## src/rtl/scan_demux_if.sv

```systemverilog
// Display scan bus seen by scan_demux: the scanned digit select and nibble
// coming in, the re-assembled bytes and status pulses going out.
interface scan_demux_if;
    logic [3:0] Enable;
    logic [3:0] disp;
    logic [7:0] out1;
    logic [7:0] out2;
    logic       frame_valid;
    logic       seq_err;
    logic       locked;

    // Side that drives the display bus and watches the monitor results
    modport master (
        output Enable,
        output disp,
        input  out1,
        input  out2,
        input  frame_valid,
        input  seq_err,
        input  locked
    );

    // The monitor itself
    modport slave (
        input  Enable,
        input  disp,
        output out1,
        output out2,
        output frame_valid,
        output seq_err,
        output locked
    );
endinterface

```

## src/rtl/scan_demux.sv

```systemverilog
// scan_demux: receive side of the 4-digit multiplexed display bus.
// Registers the scanned digit select and nibble, filters short glitches,
// follows the idx0..idx3 scan order and re-assembles the two displayed bytes.
// Optional feature macro: SCAN_LIVE_EN -- when defined, out1/out2 nibbles
// follow every accepted digit instead of changing only at frame commit.
module scan_demux #(
    parameter bit          ACTIVE_LOW = 1'b1,
    parameter int unsigned MIN_HOLD   = 1
) (
    input  logic         clk,
    input  logic         rst,
    scan_demux_if.slave  bus
);

    localparam logic [3:0] SEL_BLANK = 4'b1111;
    localparam logic [3:0] HOLD_MAX  = 4'(MIN_HOLD);
    localparam logic [4:0] HOLD_REQ  = 5'(MIN_HOLD);

    typedef enum logic {
        HUNT = 1'b0,
        LOCK = 1'b1
    } state_t;

    typedef enum logic [1:0] {
        K_DIGIT   = 2'd0,
        K_BLANK   = 2'd1,
        K_ILLEGAL = 2'd2
    } kind_t;

    // Bring the select into active-low form so decode is polarity independent.
    function automatic logic [3:0] norm_sel(input logic [3:0] raw);
        return ACTIVE_LOW ? raw : ~raw;
    endfunction

    // Hold counter increment, saturating at MIN_HOLD.
    function automatic logic [3:0] hold_inc(input logic [3:0] cnt);
        return (cnt >= HOLD_MAX) ? HOLD_MAX : cnt + 4'd1;
    endfunction

    // Classify a normalised select pattern.
    function automatic kind_t decode_kind(input logic [3:0] sel);
        case (sel)
            4'b0111, 4'b1011, 4'b1101, 4'b1110: return K_DIGIT;
            4'b1111:                            return K_BLANK;
            default:                            return K_ILLEGAL;
        endcase
    endfunction

    // Digit index of a legal one-cold pattern (don't care otherwise).
    function automatic logic [1:0] decode_idx(input logic [3:0] sel);
        case (sel)
            4'b0111: return 2'd0;
            4'b1011: return 2'd1;
            4'b1101: return 2'd2;
            default: return 2'd3;
        endcase
    endfunction

    logic [3:0] sel_in;
    logic [3:0] sel_p1;
    logic [3:0] nib_p1;
    logic [3:0] hold_p1;

    logic       qual;
    kind_t      kind;
    logic [1:0] idx;

    state_t     state, state_nxt;
    logic [1:0] exp_idx, exp_nxt;
    logic [1:0] last_idx, last_nxt;
    logic [15:0] shadow, shadow_nxt;
    logic [7:0] out1_q, out1_nxt;
    logic [7:0] out2_q, out2_nxt;
    logic       fv_q, fv_nxt;
    logic       se_q, se_nxt;
    logic       locked_q;
    logic       start;
    logic       write;

    assign sel_in = norm_sel(bus.Enable);

    // ---- stage 1: input sampling and hold filter ----
    // Register the bus each edge and count how long the sample has been stable.
    always_ff @(posedge clk or posedge rst) begin
        if (rst) begin
            sel_p1  <= SEL_BLANK;
            nib_p1  <= 4'h0;
            hold_p1 <= 4'd0;
        end else begin
            sel_p1 <= sel_in;
            nib_p1 <= bus.disp;
            if (sel_in != sel_p1 || bus.disp != nib_p1) begin
                hold_p1 <= 4'd0;
            end else begin
                hold_p1 <= hold_inc(hold_p1);
            end
        end
    end

    assign qual = ({1'b0, hold_p1} + 5'd1) >= HOLD_REQ;
    assign kind = decode_kind(sel_p1);
    assign idx  = decode_idx(sel_p1);

    // ---- stage 2: sequence tracking and byte assembly ----
    // Next-state logic: follow the scan order, capture nibbles, flag errors.
    // An out-of-order idx0 reports the error and immediately opens a new frame.
    always_comb begin
        state_nxt  = state;
        exp_nxt    = exp_idx;
        last_nxt   = last_idx;
        shadow_nxt = shadow;
        out1_nxt   = out1_q;
        out2_nxt   = out2_q;
        fv_nxt     = 1'b0;
        se_nxt     = 1'b0;
        start      = 1'b0;
        write      = 1'b0;

        if (qual) begin
            case (state)
                HUNT: begin
                    if (kind == K_DIGIT && idx == 2'd0) begin
                        start = 1'b1;
                    end
                end
                LOCK: begin
                    if (kind == K_BLANK) begin
                        start = 1'b0;
                    end else if (kind == K_DIGIT && idx == exp_idx) begin
                        write    = 1'b1;
                        last_nxt = idx;
                        exp_nxt  = idx + 2'd1;
                        fv_nxt   = (exp_idx == 2'd3);
                    end else if (kind == K_DIGIT && idx == last_idx) begin
                        write = 1'b1;
                    end else begin
                        se_nxt    = 1'b1;
                        state_nxt = HUNT;
                        start     = (kind == K_DIGIT && idx == 2'd0);
                    end
                end
                default: state_nxt = HUNT;
            endcase
        end

        if (start) begin
            write     = 1'b1;
            state_nxt = LOCK;
            last_nxt  = 2'd0;
            exp_nxt   = 2'd1;
        end

        if (write) begin
            case (idx)
                2'd0:    shadow_nxt[15:12] = nib_p1;
                2'd1:    shadow_nxt[11:8]  = nib_p1;
                2'd2:    shadow_nxt[7:4]   = nib_p1;
                default: shadow_nxt[3:0]   = nib_p1;
            endcase
        end

`ifdef SCAN_LIVE_EN
        if (write) begin
            case (idx)
                2'd0:    out1_nxt[7:4] = nib_p1;
                2'd1:    out1_nxt[3:0] = nib_p1;
                2'd2:    out2_nxt[7:4] = nib_p1;
                default: out2_nxt[3:0] = nib_p1;
            endcase
        end
`else
        if (fv_nxt) begin
            out1_nxt = shadow[15:8];
            out2_nxt = {shadow[7:4], nib_p1};
        end
`endif
    end

    // Stage 2 register: FSM state, sequence pointers, shadow and outputs.
    always_ff @(posedge clk or posedge rst) begin
        if (rst) begin
            state    <= HUNT;
            exp_idx  <= 2'd0;
            last_idx <= 2'd0;
            shadow   <= 16'h0000;
            out1_q   <= 8'h00;
            out2_q   <= 8'h00;
            fv_q     <= 1'b0;
            se_q     <= 1'b0;
            locked_q <= 1'b0;
        end else begin
            state    <= state_nxt;
            exp_idx  <= exp_nxt;
            last_idx <= last_nxt;
            shadow   <= shadow_nxt;
            out1_q   <= out1_nxt;
            out2_q   <= out2_nxt;
            fv_q     <= fv_nxt;
            se_q     <= se_nxt;
            locked_q <= (state_nxt == LOCK);
        end
    end

    assign bus.out1        = out1_q;
    assign bus.out2        = out2_q;
    assign bus.frame_valid = fv_q;
    assign bus.seq_err     = se_q;
    assign bus.locked      = locked_q;

endmodule

```

## src/flat_wrapper.sv

```systemverilog
// flat-port wrapper written by rule: the top's interface ports become plain ports
module scan_demux_flat 
#(
    parameter bit          ACTIVE_LOW = 1'b1,
    parameter int unsigned MIN_HOLD   = 1
)
  (clk, rst, bus_Enable, bus_disp, bus_out1, bus_out2, bus_frame_valid, bus_seq_err, bus_locked);
  scan_demux_if bus_i ();
  input  logic clk;
  input  logic rst;
  input wire logic [$bits(bus_i.Enable)-1:0] bus_Enable;
  input wire logic [$bits(bus_i.disp)-1:0] bus_disp;
  output wire logic [$bits(bus_i.out1)-1:0] bus_out1;
  output wire logic [$bits(bus_i.out2)-1:0] bus_out2;
  output wire logic [$bits(bus_i.frame_valid)-1:0] bus_frame_valid;
  output wire logic [$bits(bus_i.seq_err)-1:0] bus_seq_err;
  output wire logic [$bits(bus_i.locked)-1:0] bus_locked;
  assign bus_i.Enable = bus_Enable;
  assign bus_i.disp = bus_disp;
  assign bus_out1 = bus_i.out1;
  assign bus_out2 = bus_i.out2;
  assign bus_frame_valid = bus_i.frame_valid;
  assign bus_seq_err = bus_i.seq_err;
  assign bus_locked = bus_i.locked;
  scan_demux #(.ACTIVE_LOW(ACTIVE_LOW), .MIN_HOLD(MIN_HOLD)) u_core (.clk(clk), .rst(rst), .bus(bus_i));
endmodule
```

## config.mk

```make
export PLATFORM = ihp-sg13g2
export DESIGN_NAME = scan_demux_flat
export DESIGN_NICKNAME = d
export VERILOG_FILES = /design/src/rtl/scan_demux_if.sv /design/src/rtl/scan_demux.sv /design/src/flat_wrapper.sv
export SDC_FILE = /design/constraint.sdc
export NUM_CORES = 1
export LEC_CHECK = 0
export BUFFER_PORTS_ARGS = -buffer_cell sg13g2_buf_2
export CAP_MARGIN = 20
export CORE_ASPECT_RATIO = 0.75
export CORE_MARGIN = 20
export CORE_UTILIZATION = 59
export DETAILED_ROUTE_END_ITERATION = 6
export GPL_TIMING_DRIVEN = 0
export PLACE_DENSITY = 0.86
export RECOVER_POWER = 100
export SLEW_MARGIN = 0
export SYNTH_ARGS = -nofsm -noshare
export SYNTH_HDL_FRONTEND = slang
export SYNTH_SLANG_ARGS = --single-unit
export TNS_END_PERCENT = 100
```

## constraint.sdc

```tcl
create_clock -name clk -period 2.3 [get_ports clk]
set_input_delay 0.46 -clock clk [delete_from_list [all_inputs] [get_ports clk]]
set_output_delay 0.46 -clock clk [all_outputs]
set_load 0.01 [all_outputs]
```

-- Yosys cells after proc, flatten, opt, wreduce, memory -nomap -nowiden
Cells that the tools add are included.
- bits in registers: 47
- reduce and logical (&&, ||, !) cells: 14
- $lt $le $gt $ge: 2
- add/subtract/negate cells: 3
- equality and inequality tests: 14
- bitwise logic cells: 1
- multiplexer cells: 39
- operators by type and width (kind ; count):
    2-to-1 mux 1 bit ; 24
    2-to-1 mux 2 bit ; 10
    equality test 4 bit, second input constant ; 4
    2-to-1 mux 4 bit ; 2
    != test 4 bit ; 2
    case mux 2 bit (3 select lines) ; 1
    AND reduction 2 bit ; 3
    nonzero test 2 bit ; 3
    adder 4 x 1 -> 5 bit, second input constant ; 1
    greater-or-equal comparator 5 x 1 -> 1 bit, second input constant ; 1
    adder 4 x 1 -> 4 bit, second input constant ; 1
    equality test 2 x 1 -> 1 bit, second input constant ; 2
    equality test 2 bit ; 2
    equality test 2 bit, second input constant ; 2
    equality test 4 x 3 -> 1 bit, second input constant ; 1
    greater-or-equal comparator 4 x 1 -> 1 bit, second input constant ; 1
    logical NOT 2 bit ; 2
    case mux 2 bit (2 select lines) ; 1
    AND reduction 4 bit ; 1
    OR reduction 4 bit ; 1
    logical AND 1 bit ; 3
    adder 2 x 1 -> 2 bit, second input constant ; 1
    != test 2 x 1 -> 1 bit, second input constant ; 1
    case mux 1 bit (2 select lines) ; 1
    2 further kinds ; 2

-- Longest topological paths before layout
Gate-level depths: netlist of the first run.
- depth after elaboration: 12
- mapped depth: 8
- depth with buffers taken out: 5

-- Worst setup path before layout of the first run
OpenSTA, ideal clock, no wires.
- path type: reg2reg
- start: register u_core.sel_p1[2]
- end: register u_core.shadow[10]
- data arrival time: 1079 ps
- setup time: 118 ps
- stages on the path, launching flop included: 7
- required time: 2182 ps
- clock period less this slack: 1197 ps
- buffers on the path: 1
- slack: 1103 ps
- path through: dfrbpq_1 -> buf_16 -> nor2_2 -> and2_1 -> a221oi_1 -> a21oi_2 -> mux2_1
- cells in the longest elaborated chain, start to end: 12
- ends and longest elaborated chain (item ; line ; source):
    from (decl) ; scan_demux.sv:60 ; logic [3:0] sel_p1;
    from (signal assigned) ; scan_demux.sv:90 ; sel_p1 <= sel_in;
    equality test 4 bit, or another cell as far along ; scan_demux.sv:42 ; case (sel)
    OR reduction 4 bit ; scan_demux.sv:42 ;
    case mux 2 bit (2 select lines) ; scan_demux.sv:42 ;
    logical NOT 2 bit ; -- ;
    logical AND 1 bit (on tied branches) ; scan_demux.sv:122, scan_demux.sv:139, scan_demux.sv:134 ;
    2-to-1 mux 1 bit ; scan_demux.sv:134 ; end else if (kind == K_DIGIT && idx == last_idx) begin
    2-to-1 mux 1 bit ; scan_demux.sv:129 ; end else if (kind == K_DIGIT && idx == exp_idx) begin
    2-to-1 mux 1 bit ; scan_demux.sv:127 ; if (kind == K_BLANK) begin
    case mux 1 bit (2 select lines) / 2-to-1 mux 1 bit (equally long branches) ; scan_demux.sv:120 ; case (state)
    2-to-1 mux 1 bit ; scan_demux.sv:119 ; if (qual) begin
    2-to-1 mux 1 bit ; scan_demux.sv:146 ; if (start) begin
    AND reduction 2 bit (no line) (*) ; -- ;
    to (signal assigned) ; scan_demux.sv:195 ; shadow <= shadow_nxt;
    to (decl) ; scan_demux.sv:71 ; logic [15:0] shadow, shadow_nxt;
Mark *: on every way between the ends. The rest lies on a longest branch, timed or not.
A chain may end at the register's enable or synchronous reset.

-- Worst setup path in the final report of the first run
- start: register u_core.sel_p1[2]
- end: register u_core.shadow[6]
Same word-level chain as after synthesis.

==> impl_metrics.json, run 1 <==
{
  "cts-resized-gates": 0,
  "num_antenna_cells": 0,
  "timing_hold_violations_final": 0,
  "tritoncts": "done",
  "vdd_drop_max_mv": 1.961,
  "tritoncts.num_buffers": 9,
  "grt_pass1_wl_um": 8539,
  "fillerInstances": 236,
  "min-delay-start": "bus_disp[2]",
  "cts.hold.buffers_added": 0,
  "power-per-cell-area_nw_per_um2": 374.1,
  "number_of_routed_nets_with_antenna_violations": 0,
  "synth_cell_types": 29,
  "wl_per_cell_um": 28.28,
  "drv_cap": 0,
  "max-slew-margin-rel": 0.8156,
  "final_cell_mix": "sg13g2_dfrbpq_1 (43), sg13g2_buf_1 (35), sg13g2_mux2_1 (28)",
  "io_buffer_count": 28,
  "vias_in_the_first_global_route": 1298,
  "outcome": "finished clean",
  "synth_nets": 152,
  "critPathRequiredTime_ps": 2420,
  "mappedNetlistArea_um2": 3344,
  "endpoint_kind": "flop",
  "clock_path_buffers": 2,
  "maxSlewViolCount": 0,
  "timing.hold.worst_path_depth": 1,
  "path_clk_slew_ps": 40,
  "power.sequential.fraction": 0.739,
  "design_area_um2": 3785,
  "place_hpwl_um": 4124,
  "clock_latency_on_the_worst_skew_pair_ps": 230,
  "route.vias.total": 1277,
  "floorplan.die_area_um2": 13350,
  "floorplan.die.height_um": 105.2,
  "cp.arrival_ps": 1880,
  "drt_iter0_markers": 73,
  "drtPass1Iterations": 4,
  "finalCoreUtilization": 0.7243,
  "timing.fmax_mhz": 565.3,
  "maximum_number_of_pins_on_one_net_before_global_route_repair": 9,
  "skew_ps": 3.854,
  "design.portCount": 29,
  "critical_path.reg2reg.endpoint": "u_core.shadow[6]$_DFFE_PP0P_",
  "dieWidth_um": 126.9,
  "cts_num_sinks": 43,
  "drc": 0,
  "final.period_utilization": 0.7691,
  "critical_path.reg2reg.startpoint": "u_core.sel_p1[2]$_DFF_PP1_",
  "design.final.nets": 203,
  "worst_slew_pin_slew_ps": 462.4,
  "p_leak_nw": 110.7,
  "critical_path_peak_fanout": 8,
  "cts_max_level": 3,
  "setup-violations-final": 0,
  "timing.final.crit_period_ps": 1769,
  "tns_ps": 0,
  "timing.critical_path.from_type": "flop",
  "placementRows": 16,
  "setup.worst_path.class": "flop to flop",
  "syn_inst": 142,
  "rsz0062_at_grt": "false",
  "track_usage": 0.06047,
  "routed_wirelength_um": 5542,
  "worstHoldEndpoint": "u_core.nib_p1[2]$_DFF_PP0_",
  "seq_area_frac_synth": 0.6300,
  "fanout_violations": 0,
  "intPower_mw": 1.210,
  "yosys_most_used_dff": "sg13g2_dfrbpq_1",
  "reg2regPathDepth": 9,
  "largest_cells_by_area_after_synthesis": "sg13g2_dfrbpq_1 (63%), sg13g2_mux2_1 (15%), sg13g2_nor3_1 (1.9%), sg13g2_a221oi_1 (1.7%), sg13g2_inv_1 (1.6%)",
  "reg2reg_setup_slack_ps": 530,
  "yosys.area.top_type_share": 0.6300,
  "clockPowerShare": 0.223,
  "postSynthRegisterBits": 43,
  "synth-warning-count": 1,
  "post_route_cells_drive_above_1_share": 0.1122,
  "post-cts-setup-buffers": 0,
  "hp-class": "primary input to flop",
  "gp_congestion": 0.4840,
  "netSwitchingPower_uw": 205.7,
  "global_route.overflow_total": 0,
  "p_sw_frac": 0.1453,
  "share_comb_of_total_power": 0.039,
  "design.core.area_um2": 5225,
  "antenna_found_initial": 0,
  "initial_utilization": 0.6399,
  "dpl-instance-area_um2": 3685,
  "synth.avg_cell_area_um2": 23.55,
  "synth_largest_area_cell": "sg13g2_dfrbpq_1",
  "cts.root.buffer_cell": "sg13g2_buf_4",
  "synthToLayoutAreaGrowth_pct": 13.19,
  "vias_per_cell": 6.515,
  "final_common_cell": "sg13g2_dfrbpq_1",
  "num_tap_cells": 0
}
[worst max-delay path: stages, from the launching register on]
cell and delay (ps):
sg13g2_dfrbpq_1 220, sg13g2_buf_16 90, sg13g2_buf_1 150, sg13g2_nor2_1 90, sg13g2_and2_1 110, sg13g2_a221oi_1 230
sg13g2_buf_1 150, sg13g2_buf_1 170, sg13g2_a21oi_1 240, sg13g2_mux2_1 200
[sequential cells by signal, indices dropped and copies added, names as in the netlist]
register	cells
u_core.bus.seq_err	1
u_core.nib_p1	4
u_core.sel_p1	4
u_core.bus.out2	8
u_core.last_idx	2
u_core.shadow	12
u_core.bus.frame_valid	1
u_core.exp_idx	2
u_core.bus.out1	8
u_core.state	1
[synth_stat cells (2+ instances only)]
cell type        number
sg13g2_dfrbpq_1      43
sg13g2_nor2_1         5
sg13g2_nor3_1         7
sg13g2_a221oi_1       4
sg13g2_nand2_1        3
sg13g2_a22oi_1        2
sg13g2_o21ai_1        5
sg13g2_nand3b_1       3
sg13g2_and2_1         6
sg13g2_nor4_1         2
sg13g2_nand2b_1       5
sg13g2_buf_1          2
sg13g2_inv_1         10
sg13g2_mux2_1        28
sg13g2_xnor2_1        2
sg13g2_a21oi_2        2
[worst max path at each step]
stage | from | to | slack, ps | depth (start not counted)
after floorplan | rst | u_core.bus.frame_valid$_DFF_PP0_ | 880 | 1
after global routing | u_core.sel_p1[2]$_DFF_PP1_ | u_core.shadow[6]$_DFFE_PP0P_ | 380 | 9
after CTS | u_core.sel_p1[2]$_DFF_PP1_ | u_core.shadow[4]$_DFFE_PP0P_ | 590 | 9
after detailed placement | u_core.sel_p1[2]$_DFF_PP1_ | u_core.bus.out2[4]$_DFFE_PP0P_ | 660 | 10
final | u_core.sel_p1[2]$_DFF_PP1_ | u_core.shadow[6]$_DFFE_PP0P_ | 530 | 9
after global placement | rst | u_core.bus.out2[5]$_DFFE_PP0P_ | 590 | 2
[routing by layer]
layer | GRT usage | vias to the layer above | routed length, um
Metal5 | 0 | - | 6
Metal4 | 0.003237 | 3 | 323
Metal3 | 0.09201 | 55 | 2343
Metal2 | 0.1554 | 585 | 2867
Metal1 | - | 634 | -
[stage by stage]
step / total power [mW] / hold slack (ps) / setup slack, ps / std cells
after detailed placement: 1.113 / 308.3 / 662.9 / 182
after global routing: 1.451 / 289.6 / 376.1 / 196
after floorplan: 1.092 / 291.5 / 882.2 / 142
after CTS: 1.421 / 306.9 / 587.8 / 196
final: 1.416 / 310.7 / 531.0 / 196
after global placement: 1.106 / 301.9 / 591.1 / 170
[power by group through the flow]
stage | clock, mW | sequential [mW] | combinational [mW]
after CTS | 0.320 | 1.05 | 0.0558
after detailed placement | 0 | 1.06 | 0.0552
after global routing | 0.344 | 1.05 | 0.0605
after floorplan | 0 | 1.05 | 0.0386
after global placement | 0 | 1.06 | 0.0484
final | 0.315 | 1.05 | 0.0550
[layout make-up]
type | count | area (um2) | share of cell area
Sequential cell | 43 | 2107 | 0.5566
Clock inverter | 5 | 27.22 | 0.007191
Buffer | 6 | 97.98 | 0.02589
Clock buffer | 9 | 130.6 | 0.03452
Inverter | 10 | 54.43 | 0.01438
Multi-Input combinational cell | 83 | 1061 | 0.2804
Timing Repair Buffer | 40 | 306.6 | 0.08102
[cells by family (layout without fill, tap and decap cells)]
kind of cell	after synthesis	after routing	share of synthesized area
AOI/OAI and AO/OA	14	14	0.04881
xor gates and xnor gates	2	2	0.008682
buffers and inverters	16	70	0.04829
DFF	43	43	0.6300
muxes	28	28	0.1519
and+or+nand+nor	39	39	0.1123
No activity file was read; power rests on OpenSTA's default activity.
==> run 2: changes to the inputs <==
--- a/config.mk
+++ b/config.mk
@@ -5,14 +5,15 @@
 export SDC_FILE = /design/constraint.sdc
 export NUM_CORES = 1
 export LEC_CHECK = 0
+export ABC_AREA = 1
 export BUFFER_PORTS_ARGS = -buffer_cell sg13g2_buf_2
 export CAP_MARGIN = 20
 export CORE_ASPECT_RATIO = 0.75
 export CORE_MARGIN = 20
-export CORE_UTILIZATION = 59
+export CORE_UTILIZATION = 49
 export DETAILED_ROUTE_END_ITERATION = 6
 export GPL_TIMING_DRIVEN = 0
-export PLACE_DENSITY = 0.86
+export PLACE_DENSITY = 0.76
 export RECOVER_POWER = 100
 export SLEW_MARGIN = 0
 export SYNTH_ARGS = -nofsm -noshare
==> constraint.sdc (replaced) <==
create_clock -name clk -period 1.58 [get_ports clk]
set_input_delay 0.316 -clock clk [delete_from_list [all_inputs] [get_ports clk]]
set_output_delay 0.316 -clock clk [all_outputs]
set_load 0.01 [all_outputs]
==> impl_metrics.json, run 2 <==
{
  "maximum_number_of_pins_on_one_net_before_global_route_repair": 9,
  "clock_latency_on_the_worst_skew_pair_ps": 230,
  "antenna_found_initial": 0,
  "mappedNetlistArea_um2": 3273,
  "track_usage": 0.05143,
  "synth_top_cells_by_count": "sg13g2_nand2_1 (44), sg13g2_dfrbpq_1 (43), sg13g2_inv_1 (31), sg13g2_o21ai_1 (25), sg13g2_nand3_1 (12)",
  "vias_per_cell": 5.332,
  "drv_cap": 0,
  "seq_area_frac_synth": 0.6436,
  "io_buffer_count": 28,
  "totalPowerFinal_mw": 2.083,
  "timing_hold_violations_final": 0,
  "metal4WireLength_um": 49,
  "drtPass1Iterations": 4,
  "synth_largest_area_cell": "sg13g2_dfrbpq_1",
  "total_area_of_multi_input_combinational_cells_um2": 918.1,
  "critical_path_peak_fanout": 8,
  "final.period_utilization": 0.9326,
  "fillerInstances": 325,
  "critPathRequiredTime_ps": 1680,
  "cts.hold.buffers_added": 0,
  "synth_cell_types": 19,
  "synth.avg_cell_area_um2": 17.79,
  "cts.root.buffer_cell": "sg13g2_buf_4",
  "syn_inst": 184,
  "synth_nets": 194,
  "cts_num_sinks": 43,
  "wl_metal2_um": 2485,
  "metal3_wirelength_um": 2670,
  "place_hpwl_um": 3843,
  "regArea_um2": 2114,
  "drc": 0,
  "yosys_most_used_dff": "sg13g2_dfrbpq_1",
  "post_route_cells_drive_above_1_share": 0.2582,
  "vias_in_the_first_global_route": 1384,
  "grtUsagemetal4": 0,
  "placementRows": 18,
  "num_antenna_cells": 0,
  "timing.fmax_mhz": 678.6,
  "floorplan.die_area_um2": 14890,
  "worst_slew_pin_slew_ps": 233.6,
  "cp.arrival_ps": 1580,
  "cpMaxStageDelayCell": "sg13g2_dfrbpq_2",
  "initial_utilization": 0.5113,
  "endpoint_kind": "flop",
  "synthToLayoutAreaGrowth_pct": 17.79,
  "timing.critical_path.slowest_cell_delay_ps": 210,
  "power-per-cell-area_nw_per_um2": 540.2,
  "final_std_cells_w_o_fill": 244,
  "p_leak_nw": 181.5,
  "timing.critical_path.from_type": "flop",
  "design_area_um2": 3856,
  "tritoncts": "done",
  "routed_wirelength_um": 5204,
  "skew_ps": 5.067,
  "finalCoreUtilization": 0.6023,
  "max_flop_register": "u_core.shadow",
  "final_common_cell": "sg13g2_nand2_1",
  "vdd_drop_max_mv": 5.241,
  "design.final.nets": 251,
  "tns_ps": 0,
  "place_inst": 223,
  "setup-violations-final": 0,
  "drt_iter0_markers": 43,
  "timing.final.crit_period_ps": 1474,
  "yosys.area.top_type_share": 0.6436,
  "setup.worst_path.class": "flop to flop",
  "synth.most_common_cell": "sg13g2_nand2_1",
  "number_of_routed_nets_with_antenna_violations": 0,
  "final_cell_mix": "sg13g2_nand2_1 (44), sg13g2_dfrbpq_1 (39), sg13g2_inv_1 (34)",
  "synth-warning-count": 1,
  "clock_path_buffers": 2,
  "max-slew-margin-rel": 0.9068,
  "wl_per_cell_um": 21.33,
  "metal3_track_demand_over_resource_in_global_routing": 0.09490,
  "num_tap_cells": 0,
  "design.core.area_um2": 6401,
  "minimum_setup_slack_in_the_final_design_ps": 106.5,
  "fanout_violations": 0,
  "crit_path_cell_trace": "inv_2, nor2_2, nand2_2, a21oi_2, xor2_1, nand3_1, nor2_2, nand3_1, buf_4, buf_8, buf_4, o21ai_1",
  "tritoncts.num_buffers": 9,
  "preCtsSetupSlack_ps": -11.24,
  "final.hold.worst_slack_ps": 166.2,
  "floorplan.die.height_um": 110.8,
  "grt_pass1_wl_um": 8143,
  "dieWidth_um": 134.4,
  "number_of_flip_flops_under_the_largest_register_name": 12,
  "design.portCount": 29,
  "route.vias.total": 1301,
  "dpl-instance-area_um2": 3607,
  "maxSlewViolCount": 0,
  "largest_cells_by_area_after_synthesis": "sg13g2_dfrbpq_1 (64%), sg13g2_nand2_1 (9.8%), sg13g2_o21ai_1 (6.9%), sg13g2_inv_1 (5.2%), sg13g2_nand3_1 (3.3%)",
  "grt_most_used_layer": "Metal2",
  "hp-class": "primary input to flop",
  "outcome": "finished clean",
  "global_route.overflow_total": 0,
  "cts_max_level": 3,
  "gp_congestion": 0.4960,
  "path_clk_slew_ps": 40,
  "grt_use_metal2": 0.1123,
  "postSynthRegisterBits": 43
}
run 2: repair_timing:
action	4_1_cts	5_1_grt
pin swaps	1	8
setup endpoints to repair	8	17
gates resized for setup	3	12
setup buffers	0	7
run 2: logic make-up (layout without fill, tap and decap cells):
kind of cell    count (synthesis)  after routing  synth area share
simple gates                   72             72            0.1785
flops                          43             43            0.6436
xor+xnor                        4              4           0.01774
compound gates                 28             28           0.08093
buf+inv                        37             97           0.07927
run 2: cell type report:
class | instances | area share
Multi-Input combinational cell | 104 | 0.2381
Clock inverter | 5 | 0.007059
Buffer | 5 | 0.02165
Timing Repair Buffer | 46 | 0.1045
Sequential cell | 43 | 0.5482
Inverter | 32 | 0.04659
Clock buffer | 9 | 0.03388
run 2: worst max-delay path: cells and delay by family, from the launching register on:
family,cells,cell delay [ps]
xor+xnor,1,120
flops,1,210
simple gates,5,470
buf+inv,4,320
compound gates,2,230
run 2: final timing paths:
| check | from | end | slack [ps] | depth (start not counted) |
|---|---|---|---|---|
| worst max-delay path | u_core.sel_p1[3]$_DFF_PP1_ | u_core.bus.out2[3]$_DFFE_PP0P_ | 110 | 12 |
| worst min-delay path | bus_disp[1] | u_core.nib_p1[1]$_DFF_PP0_ | 170 | 1 |
| worst max register to register | u_core.sel_p1[3]$_DFF_PP1_ | u_core.bus.out2[3]$_DFFE_PP0P_ | 110 | 12 |
| worst min register to register | u_core.bus.out1[7]$_DFFE_PP0P_ | u_core.bus.out1[7]$_DFFE_PP0P_ | 290 | 2 |
| max in group asynchronous | rst | u_core.bus.frame_valid$_DFF_PP0_ | 790 | 4 |
| min in group asynchronous | rst | u_core.shadow[15]$_DFFE_PP0P_ | 460 | 3 |
run 2: metal layers:
| layer | share of wire | up-vias |
|---|---|---|
| Metal5 | 0 | - |
| Metal4 | 0.0094 | 0 |
| Metal3 | 0.51 | 12 |
| Metal2 | 0.48 | 567 |
| Metal1 | - | 722 |
run 2: power breakdown:
| part | internal (mW) | switching (mW) |
|---|---|---|
| sequential | 1.52 | 0.0206 |
| combinational | 0.0344 | 0.0497 |
| clock | 0.218 | 0.236 |
==> run 3: changes to the inputs <==
==> constraint.sdc (replaced) <==
create_clock -name clk -period 1.3 [get_ports clk]
set_input_delay 0.26 -clock clk [delete_from_list [all_inputs] [get_ports clk]]
set_output_delay 0.26 -clock clk [all_outputs]
set_load 0.01 [all_outputs]
==> impl_metrics.json, run 3 (same netlist as run 2, synthesis figures left out) <==
{
  "violations": "negative setup slack",
  "drc": 0,
  "routed_wirelength_um": 5461,
  "crit_path_cell_trace": "inv_2, nor2_2, nand2_2, a21oi_2, xor2_1, nand3_1, buf_1, nand2_2, nand2_2, buf_8, nand2_2, nand2_2, nand2_2, nand2_1",
  "share_comb_of_total_power": 0.045,
  "setup.worst_path.class": "flop to flop",
  "critPathRequiredTime_ps": 1420,
  "clock_latency_on_the_worst_skew_pair_ps": 230,
  "outcome": "complete, but fails checks",
  "antenna_found_initial": 0,
  "final_std_cells_w_o_fill": 259,
  "critical_path.reg2reg.startpoint": "u_core.sel_p1[3]$_DFF_PP1_",
  "place_inst": 223,
  "cp.arrival_ps": 1550,
  "setup-violations-final": 28,
  "cpMaxStageDelayCell": "sg13g2_dfrbpq_2",
  "design_area_um2": 4122,
  "regArea_um2": 2114,
  "total_area_of_multi_input_combinational_cells_um2": 988.8,
  "num_tap_cells": 0,
  "tns_ps": -2504,
  "preCtsSetupSlack_ps": -291.2,
  "cp.depth": 14,
  "vdd_drop_max_mv": 5.444,
  "timing.critical_path.from_type": "flop",
  "final_cell_mix": "sg13g2_buf_1 (48), sg13g2_dfrbpq_1 (39), sg13g2_inv_1 (32)",
  "floorplan.die_area_um2": 14890,
  "endpoint_kind": "flop",
  "initial_utilization": 0.5113,
  "number_of_routed_nets_with_antenna_violations": 0,
  "cts_num_sinks": 43,
  "place_hpwl_um": 3843,
  "tritoncts": "done",
  "grt_pass1_wl_um": 8740,
  "worst_slew_pin_slew_ps": 233.0,
  "power-per-cell-area_nw_per_um2": 617.1,
  "timing.final.crit_period_ps": 1431,
  "global_route.overflow_total": 0,
  "final.period_utilization": 1.101,
  "critical_path_peak_fanout": 5,
  "path_clk_slew_ps": 40,
  "num_antenna_cells": 0,
  "timing.fmax_mhz": 698.9,
  "reg2regPathDepth": 14,
  "power.sequential.fraction": 0.739,
  "tritoncts.num_buffers": 9,
  "cts.root.buffer_cell": "sg13g2_buf_4",
  "drv_cap": 0,
  "floorplan.die.height_um": 110.8,
  "synthToLayoutAreaGrowth_pct": 25.94,
  "placementRows": 18,
  "clock_path_buffers": 2,
  "vias_per_cell": 5.251,
  "dieWidth_um": 134.4,
  "skew_ps": 3.635,
  "max_flop_register": "u_core.shadow",
  "final_common_cell": "sg13g2_buf_1",
  "cp_top_family": "simple AND/OR/NAND/NOR gates",
  "design.final.nets": 266,
  "minimum_setup_slack_in_the_final_design_ps": -130.9,
  "timing.critical_path.slowest_cell_delay_ps": 210,
  "vias_in_the_first_global_route": 1441,
  "p_leak_nw": 167.1,
  "gp_congestion": 0.4960,
  "fanout_violations": 0,
  "reg2reg_setup_slack_ps": -130,
  "crit_start": "u_core.sel_p1[3]$_DFF_PP1_",
  "fillerInstances": 326,
  "hp-class": "primary input to flop",
  "track_usage": 0.05501,
  "maximum_number_of_pins_on_one_net_before_global_route_repair": 9,
  "critical_path.reg2reg.endpoint": "u_core.shadow[4]$_DFFE_PP0P_",
  "design.core.area_um2": 6401,
  "timing.hold.worst_path_depth": 1,
  "io_buffer_count": 28,
  "maxSlewViolCount": 0,
  "p_sw_frac": 0.1487,
  "intPower_mw": 2.165,
  "route.vias.total": 1360,
  "netSwitchingPower_uw": 378.2,
  "dpl-instance-area_um2": 3607,
  "timing_hold_violations_final": 0,
  "rsz0062_at_grt": "true",
  "design.portCount": 29,
  "max-slew-margin-rel": 0.9071,
  "drt_iter0_markers": 45,
  "min-delay-start": "bus_disp[1]",
  "wl_per_cell_um": 21.08,
  "post_route_cells_drive_above_1_share": 0.2664,
  "clockPowerShare": 0.217,
  "cp_common_cell": "sg13g2_nand2_2",
  "cts.hold.buffers_added": 0,
  "cts_max_level": 3,
  "timing.critical_path.buf_inv": 3,
  "number_of_flip_flops_under_the_largest_register_name": 12,
  "drtPass1Iterations": 4,
  "finalCoreUtilization": 0.6440,
  "worstHoldEndpoint": "u_core.nib_p1[1]$_DFF_PP0_"
}
==> run 3: timing repair <==
item,in CTS,in global routing
cloned,0,0
setup buffers,16,8
resized for setup,30,17
pin swaps,9,14
setup endpoints to repair,28,29
==> run 3: power groups by stage <==
stage                     logic [mW]  registers [mW]  clock network (mW)
after floorplan               0.0692            1.89                   0
after global placement        0.0903            1.90                   0
after detailed placement      0.0984            1.89                   0
after CTS                      0.104            1.88               0.564
after global routing           0.129            1.88               0.613
final                          0.114            1.88               0.551
==> run 3: through the flow <==
stage / total power, mW / hold slack [ps]
CTS: 2.545 / 103.1
global placement: 1.986 / 276.7
finish: 2.544 / 110.6
floorplan: 1.958 / 265.8
global route: 2.623 / 83.88
detailed placement: 1.993 / 280.9
==> run 3: per-layer routing <==
metal | GRT usage | up-vias | wire length, um
Metal5 | 0 | - | 0
Metal4 | 0 | 0 | 18
Metal3 | 0.09611 | 8 | 2709
Metal2 | 0.1273 | 596 | 2733
Metal1 | - | 756 | -
==> run 3: worst max-delay path by stage <==
| stage | to |
|---|---|
| 6_report | u_core.shadow[4]$_DFFE_PP0P_ |
| 4_1_cts | u_core.bus.out2[7]$_DFFE_PP0P_ |
| 3_3_place_gp | u_core.bus.out1[6]$_DFFE_PP0P_ |
| 5_1_grt | u_core.shadow[4]$_DFFE_PP0P_ |
| 3_5_place_dp | u_core.bus.out2[6]$_DFFE_PP0P_ |
| 2_1_floorplan | u_core.bus.out2[1]$_DFFE_PP0P_ |
==> run 3: layout make-up <==
cell class / count / area share
Sequential cell: 43 / 0.5128
Clock buffer: 9 / 0.03169
Timing Repair Buffer: 61 / 0.1417
Buffer: 5 / 0.02025
Multi-Input combinational cell: 104 / 0.2399
Inverter: 32 / 0.04710
Clock inverter: 5 / 0.006602
